**config.mk**
```make
export PLATFORM = asap7
export DESIGN_NAME = axil_reg_master
export DESIGN_NICKNAME = d
export VERILOG_FILES = /design/src/rtl/axil_reg_master.sv
export SDC_FILE = /design/constraint.sdc
export NUM_CORES = 1
export LEC_CHECK = 0
export BUFFER_PORTS_ARGS = -buffer_cell BUFx2_ASAP7_75t_R
export CORE_MARGIN = 2
export CORE_UTILIZATION = 35
export CORNER = WC
export DETAILED_ROUTE_END_ITERATION = 8
export PLACE_DENSITY = 0.59
export SLEW_MARGIN = 5
export SYNTH_ARGS = -nofsm -noshare
export SYNTH_HDL_FRONTEND = slang
export SYNTH_SLANG_ARGS = --single-unit
```
**constraint.sdc**
```tcl
# times in ps, capacitances in fF
create_clock -name ps_clk -period 523 [get_ports ps_clk]
set_input_delay 104.6 -clock ps_clk [delete_from_list [all_inputs] [get_ports ps_clk]]
set_output_delay 104.6 -clock ps_clk [all_outputs]
set_load 3 [all_outputs]
```
**src/rtl/axil_reg_master.sv**
```systemverilog
// AXI4-Lite slave that turns each PS access into a single write or read strobe on
// the TLK2711 register bus; reads complete after a fixed latency, with an idle gap after every access.
module axil_reg_master #(
  parameter int RD_LATENCY = 6,
  parameter int ACCESS_GAP = 4
) (
  input  logic        ps_clk,
  input  logic        ps_rst_n,
  input  logic [15:0] s_axi_awaddr,
  input  logic        s_axi_awvalid,
  output logic        s_axi_awready,
  input  logic [63:0] s_axi_wdata,
  input  logic [7:0]  s_axi_wstrb,
  input  logic        s_axi_wvalid,
  output logic        s_axi_wready,
  output logic [1:0]  s_axi_bresp,
  output logic        s_axi_bvalid,
  input  logic        s_axi_bready,
  input  logic [15:0] s_axi_araddr,
  input  logic        s_axi_arvalid,
  output logic        s_axi_arready,
  output logic [63:0] s_axi_rdata,
  output logic [1:0]  s_axi_rresp,
  output logic        s_axi_rvalid,
  input  logic        s_axi_rready,
  output logic        o_reg_wen,
  output logic [15:0] o_reg_waddr,
  output logic [63:0] o_reg_wdata,
  output logic        o_reg_ren,
  output logic [15:0] o_reg_raddr,
  input  logic [63:0] i_reg_rdata,
  output logic        o_busy
);
  localparam logic [3:0] RD_LAT  = 4'(RD_LATENCY);
  localparam logic [3:0] GAP_CYC = 4'(ACCESS_GAP);
  localparam logic [1:0] OKAY    = 2'b00;
  localparam logic [1:0] SLVERR  = 2'b10;

  typedef enum logic [2:0] {IDLE, WR_STROBE, WR_RESP, RD_STROBE, RD_WAIT, RD_RESP, GAP} state_t;
  state_t state, state_n;

  logic        aw_full, w_full, ar_full;
  logic        aw_full_n, w_full_n, ar_full_n;
  logic [15:0] aw_addr, ar_addr, rd_addr;
  logic [63:0] w_data;
  logic [7:0]  w_strb;
  logic [3:0]  cnt;
  logic        last_rd;
  logic        aw_hs, w_hs, ar_hs, b_hs, r_hs;
  logic        wr_elig, rd_elig, wr_ok, rd_ok, grant_wr, grant_rd;

  assign aw_hs = s_axi_awvalid & s_axi_awready;
  assign w_hs  = s_axi_wvalid & s_axi_wready;
  assign ar_hs = s_axi_arvalid & s_axi_arready;
  assign b_hs  = s_axi_bvalid & s_axi_bready;
  assign r_hs  = s_axi_rvalid & s_axi_rready;

  // A read accepted this very cycle is granted straight away, saving the buffer round trip.
  assign rd_addr = ar_full ? ar_addr : s_axi_araddr;
  assign wr_elig = aw_full & w_full;
  assign rd_elig = ar_full | ar_hs;
  assign wr_ok   = (aw_addr[2:0] == 3'b000) && (w_strb == 8'hFF);
  assign rd_ok   = (rd_addr[2:0] == 3'b000);

  assign aw_full_n = (aw_full & ~b_hs) | aw_hs;
  assign w_full_n  = (w_full & ~b_hs) | w_hs;
  assign ar_full_n = (ar_full & ~r_hs) | ar_hs;

  assign s_axi_bvalid = (state == WR_RESP);
  assign s_axi_rvalid = (state == RD_RESP);
  assign o_reg_wen    = (state == WR_STROBE);
  assign o_reg_ren    = (state == RD_STROBE);
  assign o_busy       = (state != IDLE);

  always_comb begin
    state_n  = state;
    grant_wr = 1'b0;
    grant_rd = 1'b0;
    case (state)
      IDLE: begin
        // On contention the side that lost last time wins.
        if (wr_elig && (!rd_elig || last_rd)) grant_wr = 1'b1;
        else if (rd_elig)                     grant_rd = 1'b1;
        if (grant_wr)      state_n = wr_ok ? WR_STROBE : WR_RESP;
        else if (grant_rd) state_n = rd_ok ? RD_STROBE : RD_RESP;
      end
      WR_STROBE: state_n = WR_RESP;
      WR_RESP:   if (s_axi_bready) state_n = GAP;
      RD_STROBE: state_n = RD_WAIT;
      RD_WAIT:   if (cnt == RD_LAT) state_n = RD_RESP;
      RD_RESP:   if (s_axi_rready) state_n = GAP;
      GAP:       if (cnt <= 4'd1) state_n = IDLE;
      default:   state_n = IDLE;
    endcase
  end

  always_ff @(posedge ps_clk or negedge ps_rst_n) begin
    if (!ps_rst_n) begin
      state         <= IDLE;
      aw_full       <= 1'b0;
      w_full        <= 1'b0;
      ar_full       <= 1'b0;
      aw_addr       <= '0;
      ar_addr       <= '0;
      w_data        <= '0;
      w_strb        <= '0;
      cnt           <= '0;
      last_rd       <= 1'b1;
      s_axi_awready <= 1'b0;
      s_axi_wready  <= 1'b0;
      s_axi_arready <= 1'b0;
      s_axi_bresp   <= OKAY;
      s_axi_rresp   <= OKAY;
      s_axi_rdata   <= '0;
      o_reg_waddr   <= '0;
      o_reg_wdata   <= '0;
      o_reg_raddr   <= '0;
    end else begin
      state         <= state_n;
      aw_full       <= aw_full_n;
      w_full        <= w_full_n;
      ar_full       <= ar_full_n;
      s_axi_awready <= ~aw_full_n;
      s_axi_wready  <= ~w_full_n;
      s_axi_arready <= (state_n == IDLE) && !ar_full_n;
      if (aw_hs) aw_addr <= s_axi_awaddr;
      if (w_hs) begin
        w_data <= s_axi_wdata;
        w_strb <= s_axi_wstrb;
      end
      if (ar_hs) ar_addr <= s_axi_araddr;
      if (grant_wr) begin
        last_rd     <= 1'b0;
        s_axi_bresp <= wr_ok ? OKAY : SLVERR;
        if (wr_ok) begin
          o_reg_waddr <= aw_addr;
          o_reg_wdata <= w_data;
        end
      end
      if (grant_rd) begin
        last_rd <= 1'b1;
        if (rd_ok) o_reg_raddr <= rd_addr;
        else begin
          s_axi_rdata <= '0;
          s_axi_rresp <= SLVERR;
        end
      end
      if (state == RD_WAIT && state_n == RD_RESP) begin
        s_axi_rdata <= i_reg_rdata;
        s_axi_rresp <= OKAY;
      end
      // One counter serves both the read latency and the post-access gap.
      case (state)
        RD_STROBE: cnt <= 4'd1;
        RD_WAIT:   cnt <= cnt + 4'd1;
        GAP:       if (cnt != 4'd0) cnt <= cnt - 4'd1;
        default:   cnt <= cnt;
      endcase
      if (state_n == GAP && state != GAP) cnt <= GAP_CYC;
    end
  end
endmodule

```
==> results of run 1 <==
## sequential cells by signal, summed over array words and instances, names as in the netlist, 3 cells and up
signal and flops:
cnt 4, state 3, o_reg_wdata 64, w_strb 8
s_axi_rdata 64, o_reg_waddr 16, ar_addr 16, o_reg_raddr 16
aw_addr 16, w_data 64
## Yosys cell counts
cell type	instances	area share [%]
OAI21x1	5	0.32
TIEHIx1	1	0.024
OR4x1	4	0.23
INVx4	1	0.049
DFFASRHQNx1	280	59
OAI22x1	2	0.16
INVx2	2	0.065
BUFx6f	5	0.41
XNOR2x2	1	0.089
NOR2x1	108	5.2
TIELOx1	1	0.024
BUFx2	70	2.8
OA21x2	8	0.45
NAND3x1	2	0.18
AO21x1	173	8.4
OR4x2	1	0.065
AOI211x1	1	0.097
OA211x2	15	0.97
OR2x2	3	0.15
AO222x2	1	0.097
NAND2x2	1	0.081
INVx1	178	4.3
AND4x1	1	0.057
AO21x2	1	0.057
NAND2x1	26	1.3
AO221x1	3	0.24
AOI21x1	94	6.1
AND2x2	11	0.53
NOR3x1	2	0.18
AOI22x1	1	0.081
AND3x1	152	7.4
BUFx3	10	0.49
AND4x2	2	0.13
OR3x1	5	0.24
## cell families after synthesis
kind of cell	synth area share (%)
AOI/OAI and AO/OA	17.0
xor gates and xnor gates	0.0891
buffers and inverters	8.17
DFF	59.0
other	0.0486
and+or+nand+nor	15.7
## power by group through the flow
stage / clock network, mW / logic, mW / registers (mW)
4_1_cts: 0.398 / 0.653 / 0.761
5_1_grt: 0.414 / 0.687 / 0.769
2_1_floorplan: 0 / 0.530 / 0.755
6_report: 0.391 / 0.650 / 0.760
3_5_place_dp: 0 / 0.650 / 0.770
3_3_place_gp: 0 / 0.647 / 0.768
## worst reg2reg max path: cells and delay by family (launching register included)
| family | cells | stage delay, ps |
|---|---|---|
| flip-flops | 1 | 125 |
| buffers and inverters | 2 | 107 |
| AO/OA/AOI/OAI | 2 | 62 |
| AND/OR/NAND/NOR | 3 | 151 |
## stage by stage
| stage | area, µm² | util (%) |
|---|---|---|
| 6_report | 226 | 44.8 |
| 5_1_grt | 226 | 44.8 |
| 4_1_cts | 226 | 44.8 |
| 3_5_place_dp | 219 | 43.3 |
| 3_3_place_gp | 219 | 43.3 |
| 2_1_floorplan | 192 | - |
## final cells by class
type | instances | share of cell area [%]
clock buffers | 24 | 2.94
clock inverters | 6 | 0.219
inverters | 181 | 3.53
multi-input cells | 623 | 26.1
flip-flops and latches | 280 | 46.9
well taps | 166 | 2.14
tie cells | 282 | 5.45
repair buffers | 379 | 12.8
## path summary, 6_finish.rpt
| kind | start | endpoint | slack (ps) | cells past startpoint |
|---|---|---|---|---|
| worst min register to register | o_reg_raddr[9] | o_reg_raddr[9] | 83 | 1 |
| worst max register to register | state[2] | s_axi_rdata[46] | 44 | 7 |
| worst min-delay path | s_axi_wdata[20] | w_data[20] | 8 | 2 |
| max in group asynchronous | ps_rst_n | o_reg_wdata[31] | 312 | 3 |
| worst max-delay path | state[2] | s_axi_bvalid | 27 | 3 |
| min in group asynchronous | ps_rst_n | s_axi_rdata[13] | 14 | 2 |
## layer usage
metal | vias to the layer above | track usage [%] | routed length [µm]
M1 | 4668 | - | -
M2 | 7105 | 17.1 | 1690
M3 | 898 | 13.6 | 1980
M4 | 228 | 4.40 | 686
M5 | 0 | 2.68 | 291
M6 | 0 | 0 | 0
M7 | - | 0 | 0
## placed cells by master (no fill, tap or decap), drive strengths merged
cell,instances
AOI22,1
TIEHI,280
NOR3,2
TIELO,2
AO21,174
XNOR2,1
OAI22,2
OR2,3
AND4,3
OR4,5
INV,187
AND2,11
NAND2,27
NOR2,108
OR3,5
OA211,15
BUF,403
AOI211,1
NAND3,2
AO222,1
AO221,3
DFFASRHQN,280
AND3,152
OA21,8
OAI21,5
AOI21,94
==> metrics.txt, run 1 <==
outcome complete, no violations; Clock Power Share 21.7%; clock-pin slew on the worst setup and hold paths 24 ps; Num Clock Sinks 280; HPWL after DPL 3.45 mm; critical path required time 418 ps; CP max stage cell DFFASRHQNx1; port bufs 344; fmax 2020 MHz; final worst path period share 94.8%; Setup violations, final 0; dpl ws 53.0 ps; largest net degree at the start of global routing 80; drt via density 6.65; area grow syn2layout 25.8%; die area 712 µm²; Sw Pwr 0.626 mW; Worst-Margin Slew 221 ps; CP dominant cell by count BUFx2; io pins 347; worst-skew pair later-pin latency 125 ps; final slew viol count 0; DIE WIDTH 26.7 µm; vias in the first global route 11664; Fin Clk Skew 11.4 ps; Post-Syn Area 180 µm²; n_diodes 0; LEAKAGE 2260 nW; Max-slew headroom 30.9%; worst hold margin 7.99 ps; share of cells above drive strength 1 25.7%; Multi-input gate area 59.1 µm²; Max clock buf depth 3; combinational fraction of design power 36.1%; Placement Rows 83; first-pass GRT wire length 6.92 mm; Tmin final 496 ps; Via Count 12899; Root Buffer BUFx8; family with the most delay on the worst path flip-flops; Placed Cells 1910; Post-CTS Setup Inserts 0; cell count after synthesis 1171; Yosys reg bits 280; drt wl/cell 2.39 µm; CP peak stage delay 120 ps; Pre-antenna DRT Iters 5; Post-DRT Antenna Nets 0; CP Class register to output pin; post-CTS sizing 0; Core ar. 506 µm²; Register Area 106 µm²; max_cap viols 0; CP arrival 391 ps; Initial Util 35.6%; Peak VDD IR 2.28 mV; Final Non-Filler Cells 1941; Critical Path Sink Type output pin; total grt overflow 0; sequential element share of the synthesized area 59.0%; P_int 1.17 mW; Layout fillers 2529; total track usage 7.59%; HP Class primary input to register; Final WS setup 27.2 ps; final net count 1940; Cell Pwr Density 7950 nW/µm²; initial drt markers 298; Ys Warns 1; crit-path cells BUFx2, AND3x1, BUFx2; Routed WL 4.65 mm; CTS tree done; total CTS buffers 18; buffer and inverter count on the worst path 2; critical-path maximum fanout 6; post-synthesis area per instance 0.154 µm²; final hold vios 0; RSZ-0062 raised after global routing no; CP startpoint kind register; hold bufs inserted after CTS 1; total power 1.80 mW; Die Y 26.7 µm; Unique masters post-synth 34; DRC Markers 0; GPL Wtd Cong 0.547; setup TNS 0 ps; sequential power share 42.2%; CTS H-tree lvls 1; Switching Share 34.8%
Power figures use the tool's default switching activity.
==> inputs of run 2 (changes only) <==
CORE_UTILIZATION = 45   (was 35)
PLACE_DENSITY = 0.71   (was 0.59)
==> metrics.txt, run 2 (synthesis results as in run 1) <==
outcome complete, no violations (unchanged); HPWL after DPL 3.36 mm (was 3.45 mm); Top Registers o_reg_wdata (64), s_axi_rdata (64), w_data (64) (unchanged); Tmin final 494 ps (was 496 ps); final hold vios 0 (unchanged); CP peak stage delay 116 ps (was 120 ps); crit-path cells INVx4, AND3x1, BUFx2 (was BUFx2, AND3x1, BUFx2); total grt overflow 0 (unchanged); die area 576 µm² (was 712 µm²); Max clock buf depth 3 (unchanged); CP startpoint kind register (unchanged); Hold Path Origin s_axi_wvalid (was s_axi_wdata[20]); commonest non-fill, non-tap cells in the layout BUFx2, DFFASRHQNx1, TIEHIx1, INVx1, AO21x1 (unchanged); Final Instance Area 239 µm² (was 226 µm²); RSZ-0062 raised after global routing no (unchanged); Worst-Margin Slew 233 ps (was 221 ps); worst-skew pair later-pin latency 139 ps (was 125 ps); CP Class register to output pin (unchanged); largest net degree at the start of global routing 74 (was 80); port bufs 344 (unchanged); FF-to-FF End o_reg_waddr[2] (was s_axi_rdata[46]); Via Count 13820 (was 12899); Core ar. 393 µm² (was 506 µm²); Routed WL 4.70 mm (was 4.65 mm); flop2flop setup slack 58 ps (was 44 ps); fmax 2030 MHz (was 2020 MHz); Num Clock Sinks 280 (unchanged); first-pass GRT wire length 7.23 mm (was 6.92 mm); final worst path period share 94.4% (was 94.8%); Placement Rows 73 (was 83); hold depth 4 (was 2); Pre-antenna DRT Iters 4 (was 5); R2R depth 6 (was 7); final net count 2125 (was 1940); total track usage 9.59% (was 7.59%); Post-DRT Antenna Nets 0 (unchanged); initial drt markers 372 (was 298); Setup violations, final 0 (unchanged); vias in the first global route 12630 (was 11664); Critical Path Sink Type output pin (unchanged); total CTS buffers 35 (was 18); Max-slew headroom 27.1% (was 30.9%); CP max stage cell DFFASRHQNx1 (unchanged); drt wl/cell 2.22 µm (was 2.39 µm); placed cell areas 218 µm² (was 219 µm²); HP Class primary input to register (unchanged); Peak VDD IR 2.62 mV (was 2.28 mV); share of cells above drive strength 1 33.1% (was 25.7%); io pins 347 (unchanged); final slew viol count 0 (unchanged); Initial Util 45.8% (was 35.6%); GPL Wtd Cong 0.559 (was 0.547); DIE WIDTH 24.0 µm (was 26.7 µm); CP arrival 389 ps (was 391 ps); Root Buffer BUFx4 (was BUFx8); hold path endpoint s_axi_wready (was w_data[20]); most common cell after layout, fill and taps aside BUFx2 (unchanged); n_diodes 0 (unchanged); LEAKAGE 2400 nW (was 2260 nW); Die Y 24.0 µm (was 26.7 µm); CTS H-tree lvls 2 (was 1); reg2reg start ar_full (was state[2]); CTS tree done (unchanged); DRC Markers 0 (unchanged); Fin Clk Skew 10.6 ps (was 11.4 ps); setup TNS 0 ps (unchanged); clock-pin slew on the worst setup and hold paths 22 ps (was 24 ps); max_cap viols 0 (unchanged); area grow syn2layout 32.7% (was 25.8%); critical-path maximum fanout 6 (unchanged); critical path required time 418 ps (about the same); Cell Pwr Density 7650 nW/µm² (was 7950 nW/µm²); drt via density 6.53 (was 6.65)
-- run 2: changes by cell type in the layout (fill, tap and decap cells not counted), sizes merged --
cell	change
BUF	+200
INV	-6
-- run 2: layout make-up --
| cell class | instances | area, µm² |
|---|---|---|
| inverters | 181 | 8.00 |
| well taps | 146 | 4.26 |
| clock buffers | 56 | 8.34 |
| multi-input cells | 623 | 59.1 |
| repair buffers | 547 | 40.7 |
| flip-flops and latches | 280 | 106 |
| tie cells | 282 | 12.3 |
| fillers | 1937 | 154 |
-- run 2: worst max path at each step --
| stage | start | end | slack (ps) | depth (start not counted) |
|---|---|---|---|---|
| 6_report | state[2] | s_axi_rvalid | 29 | 3 |
| 5_1_grt | state[2] | s_axi_bvalid | 2 | 3 |
| 4_1_cts | state[2] | s_axi_bvalid | 14 | 3 |
| 3_5_place_dp | state[2] | cnt[2] | 66 | 7 |
| 3_3_place_gp | w_strb[3] | cnt[1] | 68 | 7 |
| 2_1_floorplan | state[1] | cnt[1] | 33 | 9 |
-- run 2: through the flow --
step	worst slack [ps]	total power, mW	hold WS (ps)	utilization [%]	instances
after global placement	67.7	1.41	83.2	55.5	1889
after floorplan	33.0	1.29	61.8	-	1451
after global routing	1.53	1.89	0.884	60.8	2115
after detailed placement	65.6	1.41	83.2	55.5	1889
final	29.2	1.83	12.0	60.8	2115
after CTS	13.9	1.83	2.93	60.8	2113
-- run 2: layer usage --
| metal | wire, µm | vias up | track usage [%] |
|---|---|---|---|
| M6 | 0 | 0 | 0 |
| M1 | - | 5047 | - |
| M5 | 292 | 0 | 3.74 |
| M3 | 2190 | 1101 | 18.4 |
| M2 | 1560 | 7403 | 20.9 |
| M4 | 665 | 269 | 4.33 |
| M7 | 0 | - | 0 |
-- run 2: critical path, delay by kind of cell, from the launching register on --
kind | cells | cell delay, ps
and+or+nand+nor | 1 | 57
buffers and inverters | 2 | 77
DFF | 1 | 116
-- run 2: report_power, final --
part	leakage [nW]	switching [mW]	internal (mW)
clock network	152	0.169	0.231
registers	685	0.0946	0.665
logic	1560	0.361	0.304
total	2400	0.624	1.20
-- run 2: timing repair --
item | 4_1_cts | 5_1_grt
endpoints found under the setup margin | 0 | 2
gates resized for setup | 0 | 1
setup buffers | 0 | 1
endpoints found under the hold margin | 232 | 12
hold buffers | 168 | 1
==> inputs of run 3 (changes only) <==
CORE_UTILIZATION = 51   (was 45)
PLACE_DENSITY = 0.79   (was 0.71)
==> metrics.txt, run 3 (synthesis results as in run 1) <==
Post-DRT Antenna Nets 0 (unchanged); port bufs 344 (unchanged); Cell Pwr Density 7730 nW/µm² (was 7650 nW/µm²); DRC Markers 0 (unchanged); Max-slew headroom 33.8% (was 27.1%); initial drt markers 409 (was 372); Fin Clk Skew 11.1 ps (was 10.6 ps); GPL Wtd Cong 0.584 (was 0.559); setup TNS 0 ps (unchanged); final worst path period share 95.3% (was 94.4%); drt via density 6.70 (was 6.53); LEAKAGE 2420 nW (was 2400 nW); Placement Rows 68 (was 73); Clock Power Share 22.4% (was 21.9%); Register Area 106 µm² (unchanged); drt wl/cell 2.24 µm (was 2.22 µm); final net count 2133 (was 2125); CTS tree done (unchanged); placed cell areas 219 µm² (was 218 µm²); HPWL after DPL 3.31 mm (was 3.36 mm); total CTS buffers 36 (was 35); Tmin final 498 ps (was 494 ps); Initial Util 52.5% (was 45.8%); Core ar. 343 µm² (was 393 µm²); commonest non-fill, non-tap cells in the layout BUFx2, DFFASRHQNx1, TIEHIx1, INVx1, AO21x1 (unchanged); worst-skew pair later-pin latency 138 ps (was 139 ps); Final Instance Area 240 µm² (was 239 µm²); io pins 347 (unchanged); Pre-antenna DRT Iters 4 (unchanged); final slew viol count 0 (unchanged); final hold vios 0 (unchanged); Worst-Margin Slew 212 ps (was 233 ps); Via Count 14181 (was 13820); CP Class register to output pin (unchanged); max_cap viols 0 (unchanged); critical-path maximum fanout 5 (was 6); vias in the first global route 13096 (was 12630); P_int 1.22 mW (was 1.20 mW); Num Clock Sinks 280 (unchanged); Routed WL 4.75 mm (was 4.70 mm); Sw Pwr 0.633 mW (was 0.624 mW); area grow syn2layout 33.2% (was 32.7%); die area 519 µm² (was 576 µm²); Peak VDD IR 2.57 mV (was 2.62 mV); M2 WL 1.42 mm (was 1.56 mm); M4 WL 790 µm (was 665 µm); post-CTS sizing 0 (unchanged); Die Y 22.8 µm (was 24.0 µm); Layout fillers 1601 (was 1937); CP arrival 394 ps (was 389 ps); total track usage 10.7% (was 9.59%); combinational fraction of design power 36.5% (about the same); Root Buffer BUFx4 (unchanged); first-pass GRT wire length 7.22 mm (was 7.23 mm); Top Registers o_reg_wdata (64), s_axi_rdata (64), w_data (64) (unchanged); n_diodes 0 (unchanged); critical path required time 418 ps (about the same); DIE WIDTH 22.8 µm (was 24.0 µm); clock-pin slew on the worst setup and hold paths 22 ps (about the same); Max clock buf depth 3 (unchanged); Multi-input gate area 59.1 µm² (unchanged); largest net degree at the start of global routing 72 (was 74); share of cells above drive strength 1 33.5% (was 33.1%); Switching Share 34.1% (was 34.2%); sequential power share 41.1% (was 41.6%); M3 WL 2.25 mm (was 2.19 mm); CTS H-tree lvls 2 (unchanged); outcome complete, no violations (unchanged); HP Class primary input to register (unchanged); Critical Path Sink Type output pin (unchanged); most common cell after layout, fill and taps aside BUFx2 (unchanged); RSZ-0062 raised after global routing no (unchanged); Setup violations, final 0 (unchanged); total grt overflow 0 (unchanged); fmax 2010 MHz (was 2030 MHz); CP startpoint kind register (unchanged)
[run 3: changes by cell type in the layout (fill, tap and decap cells not counted), sizes merged]
cell	change
BUF	+12
INV	+1
[run 3: power groups by stage]
stage	clock network (mW)	logic (mW)	registers, mW
2_1_floorplan	0	0.530	0.755
3_3_place_gp	0	0.642	0.767
3_5_place_dp	0	0.650	0.770
4_1_cts	0.417	0.671	0.762
5_1_grt	0.435	0.709	0.772
6_report	0.415	0.676	0.762
[run 3: what timing repair did]
action,in CTS,in global routing
hold buffers,167,2
setup buffers,0,1
setup endpoints to repair,0,2
endpoints found under the hold margin,207,8
[run 3: path summary, 6_finish.rpt]
kind / from / end / slack (ps) / cells after the start
setup / recovery: state[2] / s_axi_bvalid / 25 / 3
hold / removal: s_axi_wvalid / s_axi_wready / 12 / 4
setup reg to reg: state[2] / s_axi_rdata[29] / 27 / 7
hold reg to reg: o_reg_wdata[38] / o_reg_wdata[38] / 83 / 1
max in group asynchronous: ps_rst_n / ar_addr[9] / 316 / 4
min in group asynchronous: ps_rst_n / o_reg_wdata[38] / 28 / 3
[run 3: through the flow]
stage               hold slack, ps  worst slack [ps]  std cells  util, %  power (mW)
finish                        12.3              24.6       2118     69.9        1.85
floorplan                     61.8              33.0       1451        -        1.29
CTS                          0.516              15.3       2115     69.8        1.85
global route                  4.75              3.24       2118     69.9        1.92
global placement              83.3              54.5       1886     63.7        1.41
detailed placement            83.9              41.3       1886     63.7        1.42
[run 3: metal layers]
metal / up-vias / track usage (%) / share of wire [%]
M7: - / 0 / 0
M6: 2 / 0 / 0.021
M5: 6 / 3.47 / 6.1
M4: 266 / 4.97 / 17
M3: 1369 / 21.6 / 47
M2: 7470 / 22.7 / 30
M1: 5068 / - / -
[run 3: worst max-delay path: stages, from the launching register on]
cell and delay, ps:
DFFASRHQNx1 117, BUFx2 54, AND3x1 43, BUFx2 41
[run 3: final cells by class]
type,instances,area share (%)
Clock buffer,61,3.67
Inverter,181,3.33
Timing Repair Buffer,554,17.3
Multi-Input combinational cell,623,24.6
Clock inverter,1,0.0304
Tap cell,136,1.65
Sequential cell,280,44.3
Tie cell,282,5.14
